## src/rtl/alu_pipe_pkg.sv

```systemverilog
// Shared opcode encoding and helpers for the alu_pipe datapath.
// Optional Carry output is enabled with the ALU_CARRY_FLAG_EN macro.
package alu_pipe_pkg;

  localparam int OP_W = 3;

  typedef enum logic [OP_W-1:0] {
    ERRFLG = 3'd0,
    SUB    = 3'd1,
    PAR    = 3'd2,
    ADD    = 3'd3,
    XOR    = 3'd4,
    LSOR   = 3'd5,
    SHR    = 3'd6,
    NOP    = 3'd7
  } alu_op_e;

  // Only the add/subtract paths produce a meaningful carry/borrow.
  function automatic logic op_has_carry(input alu_op_e op);
    return (op == ADD) || (op == SUB);
  endfunction

endpackage

```

## src/rtl/alu_pipe_core.sv

```systemverilog
// Combinational ALU core: result plus Zero/Parity flags (and Carry when
// ALU_CARRY_FLAG_EN is defined). Sits between the S1 and S2 registers.
module alu_core
  import alu_pipe_pkg::*;
#(
  parameter int W = 8
) (
  input  logic [W-1:0] i_a,
  input  logic [W-1:0] i_b,
  input  alu_op_e      i_op,
`ifdef ALU_CARRY_FLAG_EN
  output logic         o_carry,
`endif
  output logic [W-1:0] o_res,
  output logic         o_zero,
  output logic         o_parity
);

  localparam int SH_W = $clog2(W);
`ifdef ALU_CARRY_FLAG_EN
  localparam int SUM_W = W + 1;
`else
  localparam int SUM_W = W;
`endif

  logic [SUM_W-1:0] w_sum;
  logic [W-1:0]     w_res;

  always_comb begin
    w_sum = '0;
    w_res = '0;
    case (i_op)
      ERRFLG: w_res = {^i_a[W-2:0], i_a[W-2:0]};
      SUB: begin
        w_sum = SUM_W'(i_a) - SUM_W'(i_b);
        w_res = w_sum[W-1:0];
      end
      PAR:    w_res = {{(W-1){1'b0}}, ^(i_a & i_b)};
      ADD: begin
        w_sum = SUM_W'(i_a) + SUM_W'(i_b);
        w_res = w_sum[W-1:0];
      end
      XOR:    w_res = {1'b0, i_a[W-2:0] ^ i_b[W-2:0]};
      // Bit W-2 of A falls off; the pad bit stays clear.
      LSOR:   w_res = {1'b0, {i_a[W-3:0], 1'b0} | i_b[W-2:0]};
      SHR:    w_res = i_a >> i_b[SH_W-1:0];
      default: w_res = '0;
    endcase
  end

  assign o_res    = w_res;
  assign o_zero   = ~|w_res;
  assign o_parity = ^w_res;
`ifdef ALU_CARRY_FLAG_EN
  assign o_carry  = op_has_carry(i_op) & w_sum[SUM_W-1];
`endif

endmodule

```

## src/rtl/alu_pipe.sv

```systemverilog
// Two-stage valid/ready pipelined ALU with tag pass-through and a saturating
// retired-op counter. Define ALU_CARRY_FLAG_EN to add the Carry output.
module alu_pipe
  import alu_pipe_pkg::*;
#(
  parameter int W     = 8,
  parameter int TAG_W = 4,
  parameter int CNT_W = 16
) (
  input  logic             Clk,
  input  logic             Reset,
  input  logic             InValid,
  output logic             InReady,
  input  logic [W-1:0]     InputA,
  input  logic [W-1:0]     InputB,
  input  alu_op_e          OP,
  input  logic [TAG_W-1:0] InTag,
  output logic             OutValid,
  input  logic             OutReady,
  output logic [W-1:0]     Out,
  output logic             Zero,
  output logic             Parity,
  output logic [TAG_W-1:0] OutTag,
`ifdef ALU_CARRY_FLAG_EN
  output logic             Carry,
`endif
  output logic [CNT_W-1:0] RetiredCnt
);

  typedef struct packed {
    logic [W-1:0]     a;
    logic [W-1:0]     b;
    alu_op_e          op;
    logic [TAG_W-1:0] tag;
  } alu_req_t;

  logic             w_s1_load, w_s2_load, w_accept;
  alu_req_t         r_req_p1;
  logic             r_vld_p1;
  logic [W-1:0]     w_res;
  logic             w_zero, w_parity;
  logic             r_vld_p2;
  logic [W-1:0]     r_out_p2;
  logic             r_zero_p2, r_parity_p2;
  logic [TAG_W-1:0] r_tag_p2;
  logic [CNT_W-1:0] r_cnt;
`ifdef ALU_CARRY_FLAG_EN
  logic             w_carry, r_carry_p2;
`endif

  assign w_s2_load = !r_vld_p2 || OutReady;
  assign w_s1_load = !r_vld_p1 || w_s2_load;
  assign w_accept  = InValid && w_s1_load;
  assign InReady   = w_s1_load;

  // Stage 1: capture the accepted request
  always_ff @(posedge Clk) begin
    if (Reset) begin
      r_vld_p1 <= 1'b0;
    end else if (w_s1_load) begin
      r_vld_p1 <= InValid;
    end
  end

  always_ff @(posedge Clk) begin
    if (w_accept) begin
      r_req_p1 <= '{a: InputA, b: InputB, op: OP, tag: InTag};
    end
  end

  alu_core #(.W(W)) u_core (
    .i_a      (r_req_p1.a),
    .i_b      (r_req_p1.b),
    .i_op     (r_req_p1.op),
`ifdef ALU_CARRY_FLAG_EN
    .o_carry  (w_carry),
`endif
    .o_res    (w_res),
    .o_zero   (w_zero),
    .o_parity (w_parity)
  );

  // Stage 2: registered result, flags and tag
  always_ff @(posedge Clk) begin
    if (Reset) begin
      r_vld_p2    <= 1'b0;
      r_out_p2    <= '0;
      r_zero_p2   <= 1'b0;
      r_parity_p2 <= 1'b0;
      r_tag_p2    <= '0;
`ifdef ALU_CARRY_FLAG_EN
      r_carry_p2  <= 1'b0;
`endif
    end else if (w_s2_load) begin
      r_vld_p2 <= r_vld_p1;
      if (r_vld_p1) begin
        r_out_p2    <= w_res;
        r_zero_p2   <= w_zero;
        r_parity_p2 <= w_parity;
        r_tag_p2    <= r_req_p1.tag;
`ifdef ALU_CARRY_FLAG_EN
        r_carry_p2  <= w_carry;
`endif
      end
    end
  end

  always_ff @(posedge Clk) begin
    if (Reset) begin
      r_cnt <= '0;
    end else if (r_vld_p2 && OutReady && (r_cnt != {CNT_W{1'b1}})) begin
      r_cnt <= r_cnt + 1'b1;
    end
  end

  assign OutValid   = r_vld_p2;
  assign Out        = r_out_p2;
  assign Zero       = r_zero_p2;
  assign Parity     = r_parity_p2;
  assign OutTag     = r_tag_p2;
  assign RetiredCnt = r_cnt;
`ifdef ALU_CARRY_FLAG_EN
  assign Carry      = r_carry_p2;
`endif

endmodule

```

## config.mk

```make
export PLATFORM = ihp-sg13g2
export DESIGN_NAME = alu_pipe
export DESIGN_NICKNAME = d
export VERILOG_FILES = /design/src/rtl/alu_pipe_pkg.sv /design/src/rtl/alu_pipe_core.sv /design/src/rtl/alu_pipe.sv
export SDC_FILE = /design/constraint.sdc
export NUM_CORES = 1
export LEC_CHECK = 0
export ABC_CLOCK_PERIOD_IN_PS = 5800
export BUFFER_PORTS_ARGS = -buffer_cell sg13g2_buf_2
export CORE_MARGIN = 22
export CORE_UTILIZATION = 60
export CTS_CLUSTER_DIAMETER = 80
export DETAILED_ROUTE_END_ITERATION = 8
export PLACE_DENSITY_LB_ADDON = 0.05
export SYNTH_ARGS = -nofsm -noshare
export SYNTH_HDL_FRONTEND = slang
export SYNTH_SLANG_ARGS = --single-unit
```

## constraint.sdc

```tcl
create_clock -name Clk -period 5.8 [get_ports Clk]
set_input_delay 0.58 -clock Clk [delete_from_list [all_inputs] [get_ports Clk]]
set_output_delay 0.58 -clock Clk [all_outputs]
set_load 0.02 [all_outputs]
```

## ihp-sg13g2_excerpts/config.mk

```make
# Some lines of ihp-sg13g2/config.mk
# A value set with ?= is a default, which the design's own settings replace.
export DONT_USE_CELLS += \
sg13g2_lgcp_1 \
sg13g2_sighold \
sg13g2_slgcp_1 \
sg13g2_dfrbp_2
export IO_PLACER_V ?= Metal2
export IO_PLACER_H ?= Metal3
export MIN_ROUTING_LAYER    ?= Metal2
export MAX_ROUTING_LAYER    ?= Metal5
```

## ihp-sg13g2_excerpts/tech.lef

```lef
# Some lines of ihp-sg13g2/lef/sg13g2_tech.lef
LAYER Metal1
  TYPE ROUTING ;
  DIRECTION HORIZONTAL ;
  PITCH 0.42 ;
  WIDTH 0.16 ;
END Metal1
LAYER Metal2
  TYPE ROUTING ;
  DIRECTION VERTICAL ;
  PITCH 0.48 ;
  WIDTH 0.20 ;
END Metal2
LAYER Metal3
  TYPE ROUTING ;
  DIRECTION HORIZONTAL ;
  PITCH 0.42 ;
  WIDTH 0.20 ;
END Metal3
LAYER Metal4
  TYPE ROUTING ;
  DIRECTION VERTICAL ;
  PITCH 0.48 ;
  WIDTH 0.20 ;
END Metal4
LAYER Metal5
  TYPE ROUTING ;
  DIRECTION HORIZONTAL ;
  PITCH 0.42 ;
  WIDTH 0.20 ;
END Metal5
# Some lines of ihp-sg13g2/lef/sg13g2_stdcell.lef
SITE CoreSite
  CLASS CORE ;
  SIZE 0.48 BY 3.78 ;
END CoreSite
```

## ihp-sg13g2_excerpts/setRC.tcl

```tcl
# Some lines of ihp-sg13g2/setRC.tcl
# kohm/um and pF/um, for estimates until the routed wires are extracted.
set_layer_rc -layer Metal2 -resistance 2.53519E-03 -capacitance 1.69121E-04
set_layer_rc -layer Metal3 -resistance 1.54329E-03 -capacitance 1.82832E-04
set_layer_rc -layer Metal4 -resistance 6.31424E-04 -capacitance 1.66454E-04
set_layer_rc -layer Metal5 -resistance 6.84051E-04 -capacitance 8.57431E-05
set_wire_rc -signal -resistance 2.07259E-03 -capacitance 1.73072E-04
set_wire_rc -clock -resistance 2.48603E-03 -capacitance 1.44812E-04
```

## ihp-sg13g2_excerpts/cells.lib

```liberty
/* An excerpt, not the whole library; the values are those that the flow read. Cells: for some kinds
   of gate, the type with the most total area after synthesis of the first run. It also covers part
   of the worst setup path after layout of the first run. Some of that path's arcs have their delay
   table, with only the index points near the path's slews and loads. Of an arc's conditions, only
   those that set its delay on the path are kept. Everything else is left out. */
/* ihp-sg13g2/lib/sg13g2_stdcell_typ_1p20V_25C.lib */
library (sg13g2_stdcell_typ_1p20V_25C) {
  delay_model : table_lookup;
  capacitive_load_unit (1,pf);
  leakage_power_unit : "1pW";
  time_unit : "1ns";
  voltage_unit : "1V";
  nom_temperature : 25;
  nom_voltage : 1.2;
  operating_conditions (sg13g2_stdcell_typ_1p20V_25C) {
    process : 1;
    temperature : 25;
    voltage : 1.2;
  }
  lu_table_template (TIMING_DELAY_7x7ds1) {
    variable_1 : input_net_transition;
    variable_2 : total_output_net_capacitance;
  }
  cell (sg13g2_a221oi_1) {
    area : 14.5152;
    pin (Y) {
      direction : "output";
      function : "!((A1*A2)+(B1*B2)+C1)";
      timing () {
        related_pin : "B1";
        timing_sense : negative_unate;
        timing_type : combinational;
        when : "(A1 * !A2 * B2 * !C1)";
        cell_fall (TIMING_DELAY_7x7ds1) {
          index_1 ("0.174, 0.3294");
          index_2 ("0.001, 0.0234");
          values ( \
            "0.0973099, 0.22022", \
            "0.125271, 0.279726" \
          );
        }
      }
    }
    pin (A1) {
      direction : "input";
      capacitance : 0.00296655;
    }
    pin (A2) {
      direction : "input";
      capacitance : 0.00300247;
    }
    pin (B1) {
      direction : "input";
      capacitance : 0.00292453;
    }
    pin (B2) {
      direction : "input";
      capacitance : 0.00302059;
    }
    pin (C1) {
      direction : "input";
      capacitance : 0.0028559;
    }
  }
  cell (sg13g2_and2_1) {
    area : 9.072;
    pin (X) {
      direction : "output";
      function : "(A*B)";
      timing () {
        related_pin : "A";
        timing_sense : positive_unate;
        timing_type : combinational;
        cell_fall (TIMING_DELAY_7x7ds1) {
          index_1 ("0.0186, 0.0966");
          index_2 ("0.001, 0.0234, 0.039");
          values ( \
            "0.0563805, 0.112298, 0.147222", \
            "0.0899375, 0.147249, 0.182314" \
          );
        }
      }
    }
    pin (A) {
      direction : "input";
      capacitance : 0.00254256;
    }
    pin (B) {
      direction : "input";
      capacitance : 0.00253612;
    }
  }
  cell (sg13g2_dfrbpq_1) {
    area : 48.9888;
    cell_leakage_power : 510.516;
    pin (Q) {
      direction : "output";
      function : "IQ";
    }
    pin (CLK) {
      direction : "input";
      capacitance : 0.00276968;
    }
    pin (D) {
      direction : "input";
      capacitance : 0.00141962;
    }
    pin (RESET_B) {
      direction : "input";
      capacitance : 0.00508666;
    }
    ff (IQ,IQN) {
      clear : "RESET_B'";
      clocked_on : "CLK";
      next_state : "D";
    }
  }
  cell (sg13g2_mux2_1) {
    area : 18.144;
    cell_leakage_power : 246.339;
    pin (X) {
      direction : "output";
      function : "(!S*A0)+(S*A1)";
      timing () {
        related_pin : "S";
        timing_sense : negative_unate;
        timing_type : combinational;
        when : "(A0 * !A1)";
        cell_fall (TIMING_DELAY_7x7ds1) {
          index_1 ("0.0966, 0.174");
          index_2 ("0.001, 0.0234, 0.039");
          values ( \
            "0.171992, 0.237997, 0.274246", \
            "0.193266, 0.259153, 0.295551" \
          );
        }
      }
    }
    pin (A0) {
      direction : "input";
      capacitance : 0.00278055;
    }
    pin (A1) {
      direction : "input";
      capacitance : 0.00288461;
    }
    pin (S) {
      direction : "input";
      capacitance : 0.00505031;
    }
  }
  cell (sg13g2_nand2_1) {
    area : 7.2576;
    cell_leakage_power : 81.2456;
    pin (Y) {
      direction : "output";
      function : "!(A*B)";
    }
    pin (A) {
      direction : "input";
      capacitance : 0.00288593;
    }
    pin (B) {
      direction : "input";
      capacitance : 0.00297812;
    }
  }
  cell (sg13g2_nor2_1) {
    area : 7.2576;
    cell_leakage_power : 82.9235;
    pin (Y) {
      direction : "output";
      function : "!(A+B)";
    }
    pin (A) {
      direction : "input";
      capacitance : 0.00304068;
    }
    pin (B) {
      direction : "input";
      capacitance : 0.00291906;
    }
  }
  cell (sg13g2_nor4_2) {
    area : 21.7728;
    pin (Y) {
      direction : "output";
      function : "!(A+B+C+D)";
      timing () {
        related_pin : "C";
        timing_sense : negative_unate;
        timing_type : combinational;
        cell_rise (TIMING_DELAY_7x7ds1) {
          index_1 ("0.0186, 0.0966");
          index_2 ("0.001, 0.0468");
          values ( \
            "0.0914896, 0.366506", \
            "0.115165, 0.392629" \
          );
        }
      }
    }
    pin (A) {
      direction : "input";
      capacitance : 0.00575888;
    }
    pin (B) {
      direction : "input";
      capacitance : 0.00571716;
    }
    pin (C) {
      direction : "input";
      capacitance : 0.00567206;
    }
    pin (D) {
      direction : "input";
      capacitance : 0.00553397;
    }
  }
  cell (sg13g2_xnor2_1) {
    area : 14.5152;
    cell_leakage_power : 194.767;
    pin (Y) {
      direction : "output";
      function : "!(A^B)";
    }
    pin (A) {
      direction : "input";
      capacitance : 0.00562179;
    }
    pin (B) {
      direction : "input";
      capacitance : 0.00508831;
    }
  }
}
```

# The excerpt's cells in the synthesized netlist of the first run
# synth_cells_by_type
cell,count,area_um2
dfrbpq_1,55,2694.4
mux2_1,26,471.7
xnor2_1,32,464.5
nand2_1,50,362.9
nor2_1,45,326.6
a221oi_1,17,246.8
and2_1,7,63.5
nor4_2,1,21.8
types not in the excerpt (30),239,2521.6
all cells,472,7173.7

# Cell delays on the worst setup path of the routed design of the first run
# Loads are pin plus wire capacitance. Wire resistance can move a delay away from a plain table lookup.
# layout_launch
path_type,reg2reg
launch_clock_arrival_ns,0.2399
# layout_arcs
cell,arc,edge_in_out,wire_delay_in_ns,input_transition_ns,fanout,load_cap_pF,arc_delay_ns
dfrbpq_1,CLK->Q,rise->rise,0.0000,0.0631,4,0.0150,0.2186
buf_1,A->X,rise->rise,0.0001,0.0692,6,0.0251,0.1420
buf_1,A->X,rise->rise,0.0001,0.1086,7,0.0308,0.1730
nor2b_1,B_N->Y,rise->rise,0.0000,0.1315,5,0.0238,0.2491
a221oi_1,B1->Y,rise->fall,0.0003,0.2090,2,0.0096,0.1532
a221oi_1,B1->Y,fall->rise,0.0001,0.1203,4,0.0208,0.3095
a22oi_1,B2->Y,rise->fall,0.0004,0.3160,5,0.0264,0.2735
a221oi_1,A2->Y,fall->rise,0.0002,0.2173,3,0.0149,0.3062
a221oi_1,A2->Y,rise->fall,0.0002,0.2494,1,0.0040,0.1458
a21o_1,B1->X,fall->fall,0.0000,0.0988,1,0.0038,0.1314
a22oi_1,B1->Y,fall->rise,0.0000,0.0304,1,0.0114,0.1232
mux2_1,S->X,rise->fall,0.0003,0.1300,3,0.0116,0.2123
and2_1,A->X,fall->fall,0.0001,0.0590,2,0.0084,0.0926
and4_1,B->X,fall->fall,0.0000,0.0383,1,0.0084,0.0976
nor4_2,C->Y,fall->rise,0.0001,0.0397,1,0.0026,0.1072
# layout_capture
arrival_ns,2.9770
t_required_ns,5.9110
path_slack_ns,2.9341

==> impl_metrics.env, run 1 <==
export IMPL_powerDensity_nw_per_um2=121
export IMPL_cts_inserted_buffers=9
export IMPL_cts_setup_buffers=0
export IMPL_clock_latency_ns=0.24
export IMPL_required_ns=5.91
export IMPL_die_w_um=153
export IMPL_cp_max_fo=7
export IMPL_place_area_um2=7900
export IMPL_metal3_length_um=6510
export IMPL_rows=28
export IMPL_ys_types=38
export IMPL_critical_path_most_common_cell="a221oi_1"
export IMPL_slowest_delay_ns=0.31
export IMPL_ys_ff_latch=55
export IMPL_vias=3706
export IMPL_tightest_slew_ns=0.316
export IMPL_drive_gt1_share_pct=12.4
export IMPL_ys_seq_area_share_pct=37.6
export IMPL_via_per_inst=6.30
export IMPL_hold_violations=0
export IMPL_core_um2=11500
export IMPL_cp_cell_sequence="buf_1 > buf_1 > nor2b_1 > a221oi_1 > a221oi_1 > a22oi_1 > a221oi_1 > a221oi_1 > a21o_1 > a22oi_1 > mux2_1 > and2_1 > and4_1 > nor4_2"
export IMPL_place_hpwl_um=11800
export IMPL_cap_violations=0
export IMPL_n_antenna_cell=0
export IMPL_place_gp_congestion=0.518
export IMPL_htreeDepth=3
export IMPL_ios=59
export IMPL_ff_latch_area_um2=2690
export IMPL_setup_tns_ns=0
export IMPL_critical_path_top_delay_family="compound AO/OA/AOI/OAI gates"
export IMPL_critPathLaunchType="flop"
export IMPL_avgSynthCellArea_um2=15.2
export IMPL_setup_viol=0
export IMPL_ys_warn_count=1
export IMPL_initial_core_util_pct=62.2
export IMPL_crit_buf_inv=2
export IMPL_wl_per_cell_um=24.7
export IMPL_synthToLayoutAreaGrowth_pct=12.0
export IMPL_grt_max_degree=9
export IMPL_clock_sinks=55
export IMPL_synth_main_ff_cell="dfrbpq_1"
export IMPL_track_usage_pct=8.45
export IMPL_drcViolationCount=0
export IMPL_drv_fanout=0
export IMPL_routed_wirelength_um=14500
export IMPL_cts_resized_gates=0
export IMPL_dr_pass1_iters=4
export IMPL_grt_pass1_wl_um=23000
export IMPL_fin_area_um2=8030
export IMPL_period_share_pct=49.4
export IMPL_final_net_count=616
export IMPL_crit_path_end_kind="flop"
export IMPL_clk_pin_slew_ns=0.06
export IMPL_fin_skew_ns=0.0158
export IMPL_drtIter0Drc=276
export IMPL_overflow=0
export IMPL_p_leak_nw=251
export IMPL_status="finished, final reports clean"
export IMPL_grt_pass1_vias=3548
export IMPL_root_buffer="buf_4"
export IMPL_dieArea_um2=23500
export IMPL_port_buffer_count=58
export IMPL_hold_class="flop to flop"
export IMPL_post_route_min_period_ns=2.87
export IMPL_crit_type="flop to flop"
export IMPL_critical_path_slowest_cell="a221oi_1"
export IMPL_clock_path_buffers=2
export IMPL_grt_setup_unrepaired="false"
export IMPL_slew_headroom_pct=87.4
export IMPL_grt_antenna_before_repair=0
export IMPL_wl_metal4_um=902
export IMPL_syn_inst=472
export IMPL_detail_route_antenna_nets=0
export IMPL_num_fill_cells=601
export IMPL_max_freq_ghz=0.349
export IMPL_ir_worst_vdd_uv=1100
export IMPL_cts_hold_buf=0
export IMPL_taps=0
export IMPL_worstPathArrival_ns=2.98
export IMPL_slew_viol_final=0
export IMPL_multi_input_area_um2=3900
export IMPL_die_h_um=153
export IMPL_cts_tree="done"
export IMPL_syn_cell_area_um2=7170
export IMPL_wl_metal2_um=7100
-- path summary, 6_finish.rpt --
path	from	to	slack (ns)	cells past startpoint
setup / recovery	r_req_p1[4]	Parity	2.93	14
hold / removal	OutTag[0]	OutTag[0]	0.30	2
setup reg to reg	r_req_p1[4]	Parity	2.93	14
hold reg to reg	OutTag[0]	OutTag[0]	0.30	2
-- routing by layer --
metal / up-vias / part of all wire (%) / global-route usage (%)
Metal1: 1848 / - / -
Metal2: 1660 / 49 / 21.2
Metal3: 196 / 45 / 13.2
Metal4: 2 / 6.2 / 0.370
Metal5: - / 0.0069 / 0
-- cell type report --
cell class	count	share of cell area [%]
clock buffer	9	1.63
clock inverter	1	0.0678
inverter	20	1.38
multi-input combinational	353	48.5
sequential	55	33.5
tie	55	4.97
timing repair buffer	95	9.89
-- report_power, final --
group | switching, W | internal [W]
Sequential | 0.0000190 | 0.000537
Clock | 0.0000815 | 0.0000579
Combinational | 0.000158 | 0.000117
Total | 0.000258 | 0.000712
-- worst register-to-register path, delay by kind of cell (launching register included) --
family | cells | stage delay (ns)
AO/OA/AOI/OAI | 7 | 1.44
AND/OR/NAND/NOR | 4 | 0.55
buffers and inverters | 2 | 0.31
flip-flops | 1 | 0.22
multiplexers | 1 | 0.21
-- cells by family after synthesis --
family | share of synthesized area (%)
AOI/OAI and AO/OA | 12.9
xor gates and xnor gates | 10.1
buffers and inverters | 8.02
DFF | 37.6
muxes | 8.70
other | 0.101
and+or+nand+nor | 22.6
-- flip-flops by register name (all words and copies together), names as in the netlist --
signal,cells
r_req_p1,23
r_vld_p1,1
RetiredCnt,16
OutValid,1
Zero,1
Parity,1
OutTag,4
Out,8
-- metrics by stage --
step | std cells | power [W] | worst slack (ns) | hold WS (ns) | utilization [%]
6_report | 588 | 0.000970 | 2.93 | 0.304 | 69.7
5_1_grt | 588 | 0.00101 | 2.67 | 0.321 | 69.7
4_1_cts | 588 | 0.000969 | 2.99 | 0.309 | 69.7
3_5_place_dp | 578 | 0.000831 | 3.03 | 0.294 | 68.5
3_3_place_gp | 578 | 0.000823 | 3.24 | 0.284 | 68.5
2_1_floorplan | 526 | 0.000781 | 3.68 | 0.273 | -
-- Yosys cell counts (12+ instances only) --
cell type	instances	area, µm²
o21ai_1	26	236
xnor2_1	32	464
dfrbpq_1	55	2690
a21oi_1	21	191
xor2_1	18	261
nand3_1	22	200
nand4_1	12	131
a221oi_1	17	247
nand2_1	50	363
nor2_1	45	327
mux2_1	26	472
inv_1	19	103
buf_1	24	174
-- placed cells by master, fill, tap and decap left out, drive strengths merged --
cell type,count
dfrbpq,55
nand3,22
or4,2
nand3b,1
nand2b,11
and2,7
nand2,50
inv,21
xnor2,32
nor3,12
a21oi,22
nor2,45
nand4,12
a22oi,11
and3,3
or3,1
nor4,3
buf,104
xor2,18
mux4,4
tiehi,55
o21ai,26
or2,7
mux2,26
and4,3
a21o,9
a221oi,17
nor2b,9
No activity file was read; power rests on OpenSTA's default activity.
==> run 2: changes to the inputs <==
--- a/config.mk
+++ b/config.mk
@@ -5,10 +5,10 @@
 export SDC_FILE = /design/constraint.sdc
 export NUM_CORES = 1
 export LEC_CHECK = 0
-export ABC_CLOCK_PERIOD_IN_PS = 5800
+export ABC_CLOCK_PERIOD_IN_PS = 2670
 export BUFFER_PORTS_ARGS = -buffer_cell sg13g2_buf_2
 export CORE_MARGIN = 22
-export CORE_UTILIZATION = 60
+export CORE_UTILIZATION = 59
 export CTS_CLUSTER_DIAMETER = 80
 export DETAILED_ROUTE_END_ITERATION = 8
 export PLACE_DENSITY_LB_ADDON = 0.05
==> constraint.sdc (replaced) <==
create_clock -name Clk -period 2.67 [get_ports Clk]
set_input_delay 0.267 -clock Clk [delete_from_list [all_inputs] [get_ports Clk]]
set_output_delay 0.267 -clock Clk [all_outputs]
set_load 0.02 [all_outputs]
==> impl_metrics.env, run 2 (synthesized netlist as in run 1, its figures left out) <==
export IMPL_status="finished, final reports clean"
export IMPL_ff_latch_area_um2=2690
export IMPL_crit_end="Parity"
export IMPL_crit_cells=13
export IMPL_routed_wirelength_um=14300
export IMPL_drive_gt1_share_pct=12.5
export IMPL_layout_setup_ws_ns=0.184
export IMPL_whs_ns=0.190
export IMPL_ff2ff_setup_slack_ns=0.18
export IMPL_cts_inserted_buffers=9
export IMPL_max_freq_ghz=0.402
export IMPL_fin_area_um2=8060
export IMPL_crit_type="flop to flop"
export IMPL_rows=28
export IMPL_critPathLaunchType="flop"
export IMPL_cts_setup_buffers=0
export IMPL_worst_r2r_path_depth=13
export IMPL_vias=3579
export IMPL_critical_path_slowest_cell="mux4_1"
export IMPL_core_um2=11600
export IMPL_drv_fanout=0
export IMPL_clk_pin_slew_ns=0.06
export IMPL_fin_skew_ns=0.0141
export IMPL_crit_buf_inv=2
export IMPL_cts_hold_buf=0
export IMPL_die_h_um=154
export IMPL_port_buffer_count=58
export IMPL_largest_reg_flops=23
export IMPL_crit_path_end_kind="flop"
export IMPL_dp_cells=580
export IMPL_period_share_pct=93.1
export IMPL_clock_path_buffers=2
export IMPL_drtIter0Drc=227
export IMPL_root_buffer="buf_4"
export IMPL_hold_violations=0
export IMPL_clock_latency_ns=0.24
export IMPL_drcViolationCount=0
export IMPL_powerDensity_nw_per_um2=262
export IMPL_initial_core_util_pct=61.7
export IMPL_tightest_slew_ns=0.302
export IMPL_multi_input_area_um2=3900
export IMPL_dieArea_um2=23800
export IMPL_htreeDepth=3
export IMPL_ios=59
export IMPL_final_net_count=620
export IMPL_cp_max_fo=8
export IMPL_taps=0
export IMPL_post_route_min_period_ns=2.49
export IMPL_reg2reg_from="r_req_p1[8]"
export IMPL_wl_per_cell_um=24.1
export IMPL_slew_viol_final=0
export IMPL_cap_violations=0
export IMPL_via_per_inst=6.05
export IMPL_slowest_delay_ns=0.32
export IMPL_track_usage_pct=8.21
export IMPL_grt_antenna_before_repair=0
export IMPL_p_leak_nw=259
export IMPL_place_area_um2=7910
export IMPL_place_hpwl_um=11500
export IMPL_grt_pass1_vias=3502
export IMPL_detail_route_antenna_nets=0
export IMPL_worstPathArrival_ns=2.61
export IMPL_grt_max_degree=9
export IMPL_synthToLayoutAreaGrowth_pct=12.4
export IMPL_final_cell_mix="59 x buf_2, 55 x dfrbpq_1, 55 x tiehi"
export IMPL_ir_worst_vdd_uv=5970
export IMPL_n_antenna_cell=0
export IMPL_overflow=0
export IMPL_hold_class="primary input to flop"
export IMPL_cp_cell_sequence="buf_1 > buf_1 > mux4_1 > nand4_1 > nand3_1 > a221oi_1 > xnor2_1 > xnor2_1 > xnor2_1 > a21o_2 > a21o_1 > a221oi_1 > nor4_2"
export IMPL_dr_pass1_iters=5
export IMPL_cts_tree="done"
export IMPL_clock_sinks=55
export IMPL_slew_headroom_pct=88.0
export IMPL_place_gp_congestion=0.529
export IMPL_top_register="r_req_p1"
export IMPL_grt_pass1_wl_um=22500
export IMPL_power_w=0.00211
export IMPL_reg2reg_to="Parity"
export IMPL_setup_viol=0
export IMPL_startpoint="r_req_p1[8]"
export IMPL_num_fill_cells=583
export IMPL_required_ns=2.80
export IMPL_fin_cells=592
export IMPL_final_common_cell="buf_2"
export IMPL_critical_path_top_delay_family="compound AO/OA/AOI/OAI gates"
export IMPL_die_w_um=154
export IMPL_cts_resized_gates=0
export IMPL_critical_path_most_common_cell="xnor2_1"
export IMPL_place_ws_ns=0.233
run 2: cell count changes in the layout (fill, tap and decap cells not counted), sizes merged:
| cell | change |
|---|---|
| buf | +4 |
run 2: worst min path at each step:
stage	start	to	slack (ns)	cells after the start
floorplan	r_req_p1[0]	OutTag[0]	0.27	2
global placement	r_req_p1[3]	OutTag[3]	0.29	2
detailed placement	r_req_p1[0]	OutTag[0]	0.29	2
CTS	Reset	Out[4]	0.18	2
global route	Reset	Out[4]	0.17	2
finish	Reset	Out[4]	0.19	2
run 2: power breakdown:
| part | internal, W | switching [W] | total, W |
|---|---|---|---|
| combinational | 0.000257 | 0.000344 | 0.000602 |
| clock | 0.000126 | 0.000179 | 0.000304 |
| sequential | 0.00117 | 0.0000394 | 0.00121 |
| total | 0.00155 | 0.000562 | 0.00211 |
run 2: area by class of cell:
cell class	count	area share, %
clock buffer	9	1.62
clock inverter	1	0.0675
inverter	20	1.37
multi-input combinational	353	48.3
sequential	55	33.4
tie	55	4.95
timing repair buffer	99	10.2
run 2: through the flow:
step	util (%)	setup TNS [ns]
3_3_place_gp	68.0	0
2_1_floorplan	-	0
3_5_place_dp	68.0	0
4_1_cts	69.2	0
5_1_grt	69.3	-0.00634
6_report	69.3	0
run 2: per-layer routing:
metal	wire (µm)	track usage, %
Metal2	7180	20.8
Metal3	6420	12.8
Metal4	658	0.174
Metal5	1	0
==> run 3: changes to the inputs <==
--- a/config.mk
+++ b/config.mk
@@ -5,13 +5,15 @@
 export SDC_FILE = /design/constraint.sdc
 export NUM_CORES = 1
 export LEC_CHECK = 0
+export ABC_AREA = 1
 export ABC_CLOCK_PERIOD_IN_PS = 2670
 export BUFFER_PORTS_ARGS = -buffer_cell sg13g2_buf_2
 export CORE_MARGIN = 22
-export CORE_UTILIZATION = 59
+export CORE_UTILIZATION = 58
 export CTS_CLUSTER_DIAMETER = 80
 export DETAILED_ROUTE_END_ITERATION = 8
 export PLACE_DENSITY_LB_ADDON = 0.05
+export RECOVER_POWER = 25
 export SYNTH_ARGS = -nofsm -noshare
 export SYNTH_HDL_FRONTEND = slang
 export SYNTH_SLANG_ARGS = --single-unit
==> impl_metrics.env, run 3 <==
export IMPL_cts_hold_buf=0
export IMPL_place_gp_congestion=0.494
export IMPL_reg2reg_from="r_req_p1[6]"
export IMPL_ios=59
export IMPL_clock_sinks=55
export IMPL_drv_fanout=0
export IMPL_place_hpwl_um=9020
export IMPL_net_switching_power_w=0.000455
export IMPL_swShare_pct=23.8
export IMPL_grt_setup_unrepaired="false"
export IMPL_setup_viol=0
export IMPL_p_leak_nw=242
export IMPL_crit_path_end_kind="flop"
export IMPL_syn_cell_area_um2=6250
export IMPL_drcViolationCount=0
export IMPL_status="finished, final reports clean"
export IMPL_powerDensity_nw_per_um2=266
export IMPL_rows=27
export IMPL_routed_wirelength_um=11100
export IMPL_root_buffer="buf_4"
export IMPL_taps=0
export IMPL_drive_gt1_share_pct=13.2
export IMPL_hold_violations=0
export IMPL_clock_path_buffers=2
export IMPL_die_h_um=148
export IMPL_grt_pass1_wl_um=17700
export IMPL_crit_end="Zero"
export IMPL_clock_latency_ns=0.24
export IMPL_synth_area_leader_cell="dfrbpq_1"
export IMPL_place_ws_ns=0.544
export IMPL_max_freq_ghz=0.469
export IMPL_slew_viol_final=0
export IMPL_tightest_slew_ns=0.566
export IMPL_vias=3019
export IMPL_die_w_um=148
export IMPL_num_fill_cells=569
export IMPL_combPwrFrac_pct=21.9
export IMPL_p_clk_share_pct=15.5
export IMPL_p_int_w=0.00145
export IMPL_htreeDepth=3
export IMPL_cp_max_fo=8
export IMPL_ys_warn_count=1
export IMPL_dr_pass1_iters=4
export IMPL_pwr_share_seq_pct=62.6
export IMPL_via_per_inst=5.39
export IMPL_overflow=0
export IMPL_post_route_min_period_ns=2.13
export IMPL_syn_inst=443
export IMPL_drtIter0Drc=175
export IMPL_whs_ns=0.180
export IMPL_fin_skew_ns=0.00600
export IMPL_yosysMostFrequentCell="nand2_1"
export IMPL_critPathLaunchType="flop"
export IMPL_clk_pin_slew_ns=0.05
export IMPL_synth_area_leaders="dfrbpq_1 43%, nand2_1 6.5%, a21oi_1 5.8%, o21ai_1 5.4%, xnor2_1 5.3%"
export IMPL_ys_ff_latch=55
export IMPL_place_area_um2=7060
export IMPL_dieArea_um2=21900
export IMPL_layout_setup_ws_ns=0.536
export IMPL_grt_max_degree=9
export IMPL_synth_top_area_share_pct=43.1
export IMPL_wl_per_cell_um=19.8
export IMPL_port_buffer_count=58
export IMPL_top_register="r_req_p1"
export IMPL_hold_class="primary input to flop"
export IMPL_initial_core_util_pct=59.1
export IMPL_period_share_pct=79.9
export IMPL_power_w=0.00191
export IMPL_crit_type="flop to flop"
export IMPL_grt_antenna_before_repair=0
export IMPL_synthToLayoutAreaGrowth_pct=14.5
export IMPL_slew_headroom_pct=77.4
export IMPL_final_cell_mix="56 x nand2_1, 55 x dfrbpq_1, 55 x tiehi"
export IMPL_reg2reg_to="Zero"
export IMPL_final_net_count=588
export IMPL_synth_main_ff_cell="dfrbpq_1"
export IMPL_core_um2=10600
export IMPL_worstPathArrival_ns=2.26
export IMPL_setup_tns_ns=0
export IMPL_cts_resized_gates=0
export IMPL_cts_inserted_buffers=9
export IMPL_avgSynthCellArea_um2=14.1
export IMPL_fin_area_um2=7160
export IMPL_worst_r2r_path_depth=18
export IMPL_cap_violations=0
export IMPL_required_ns=2.79
export IMPL_cts_tree="done"
export IMPL_track_usage_pct=7.05
export IMPL_ys_seq_area_share_pct=43.1
export IMPL_ys_types=35
export IMPL_detail_route_antenna_nets=0
export IMPL_n_antenna_cell=0
export IMPL_ff2ff_setup_slack_ns=0.54
export IMPL_ir_worst_vdd_uv=3050
export IMPL_grt_pass1_vias=2988
export IMPL_synth_commonest_cells="56 x nand2_1, 55 x dfrbpq_1, 46 x inv_1"
export IMPL_startpoint="r_req_p1[6]"
export IMPL_largest_reg_flops=23
export IMPL_cts_setup_buffers=0
export IMPL_final_common_cell="nand2_1"
[run 3: cell types whose count changed in the layout (fill, tap and decap cells not counted), moves of 7 or more]
cell and change:
xor2_1 -12, a21oi_1 +19, inv_1 +27, a22oi_1 -8
mux2_1 -18, o21ai_1 +11, nand2_2 +15, nor3_1 +9
or2_1 -7, buf_2 -20, xnor2_1 -9, a221oi_1 -16
[run 3: worst min-delay path by stage]
stage	from	to	slack [ns]	depth (start not counted)
finish	Reset	RetiredCnt[8]	0.18	2
CTS	Reset	RetiredCnt[8]	0.17	2
global placement	OutTag[0]	OutTag[0]	0.27	2
global route	Reset	RetiredCnt[7]	0.16	2
floorplan	r_req_p1[0]	r_req_p1[0]	0.30	1
detailed placement	OutTag[1]	OutTag[1]	0.28	2
[run 3: layer usage]
metal   part of all wire, %  routed length [µm]  track usage, %  vias to the layer above
Metal3                   42                4680            10.3                       77
Metal1                    -                   -               -                     1664
Metal2                   54                6000            19.0                     1278
Metal5                    0                   0               0                        -
Metal4                  3.7                 414               0                        0
[run 3: critical path: stages (launching register included)]
cell and delay [ns]:
dfrbpq_1 0.26, inv_8 0.05, nand3_1 0.28, nand2_1 0.11, nand2_2 0.07, a21oi_1 0.11, a21oi_2 0.06, o21ai_1 0.19
nand2_2 0.08, nand2_2 0.05, nand2_2 0.05, nand2_2 0.04, nand2_2 0.05, nand2_2 0.05, xor2_1 0.09, a21oi_2 0.11
nand3_1 0.15, or3_1 0.17, a21oi_2 0.06
[run 3: cell families (layout without fill, tap and decap cells)]
group,after synthesis,count (layout),synth area share [%]
AOI/OAI and AO/OA,88,88,13.5
xor gates and xnor gates,29,29,6.73
buffers and inverters,74,137,8.67
DFF,55,55,43.1
muxes,8,8,2.32
other,1,55,0.116
and+or+nand+nor,188,188,25.6
[run 3: power groups by stage]
stage	registers, W	clock network (W)	logic (W)
finish	0.00119	0.000297	0.000418
global route	0.00120	0.000338	0.000470
CTS	0.00119	0.000308	0.000422
detailed placement	0.00121	0	0.000419
global placement	0.00121	0	0.000408
floorplan	0.00120	0	0.000349
[run 3: layout make-up]
cell class | instances | area, µm² | share of cell area, %
Timing Repair Buffer | 78 | 637 | 8.89
Inverter | 49 | 287 | 4.00
Multi-Input combinational cell | 313 | 3010 | 42.0
Clock inverter | 1 | 5.44 | 0.0760
Clock buffer | 9 | 131 | 1.82
Tie cell | 55 | 399 | 5.57
Sequential cell | 55 | 2690 | 37.6
[run 3: through the flow]
step / instances / utilization (%)
floorplan: 497 / -
global placement: 550 / 66.8
detailed placement: 550 / 66.8
CTS: 560 / 68.0
global route: 560 / 67.7
finish: 560 / 67.7
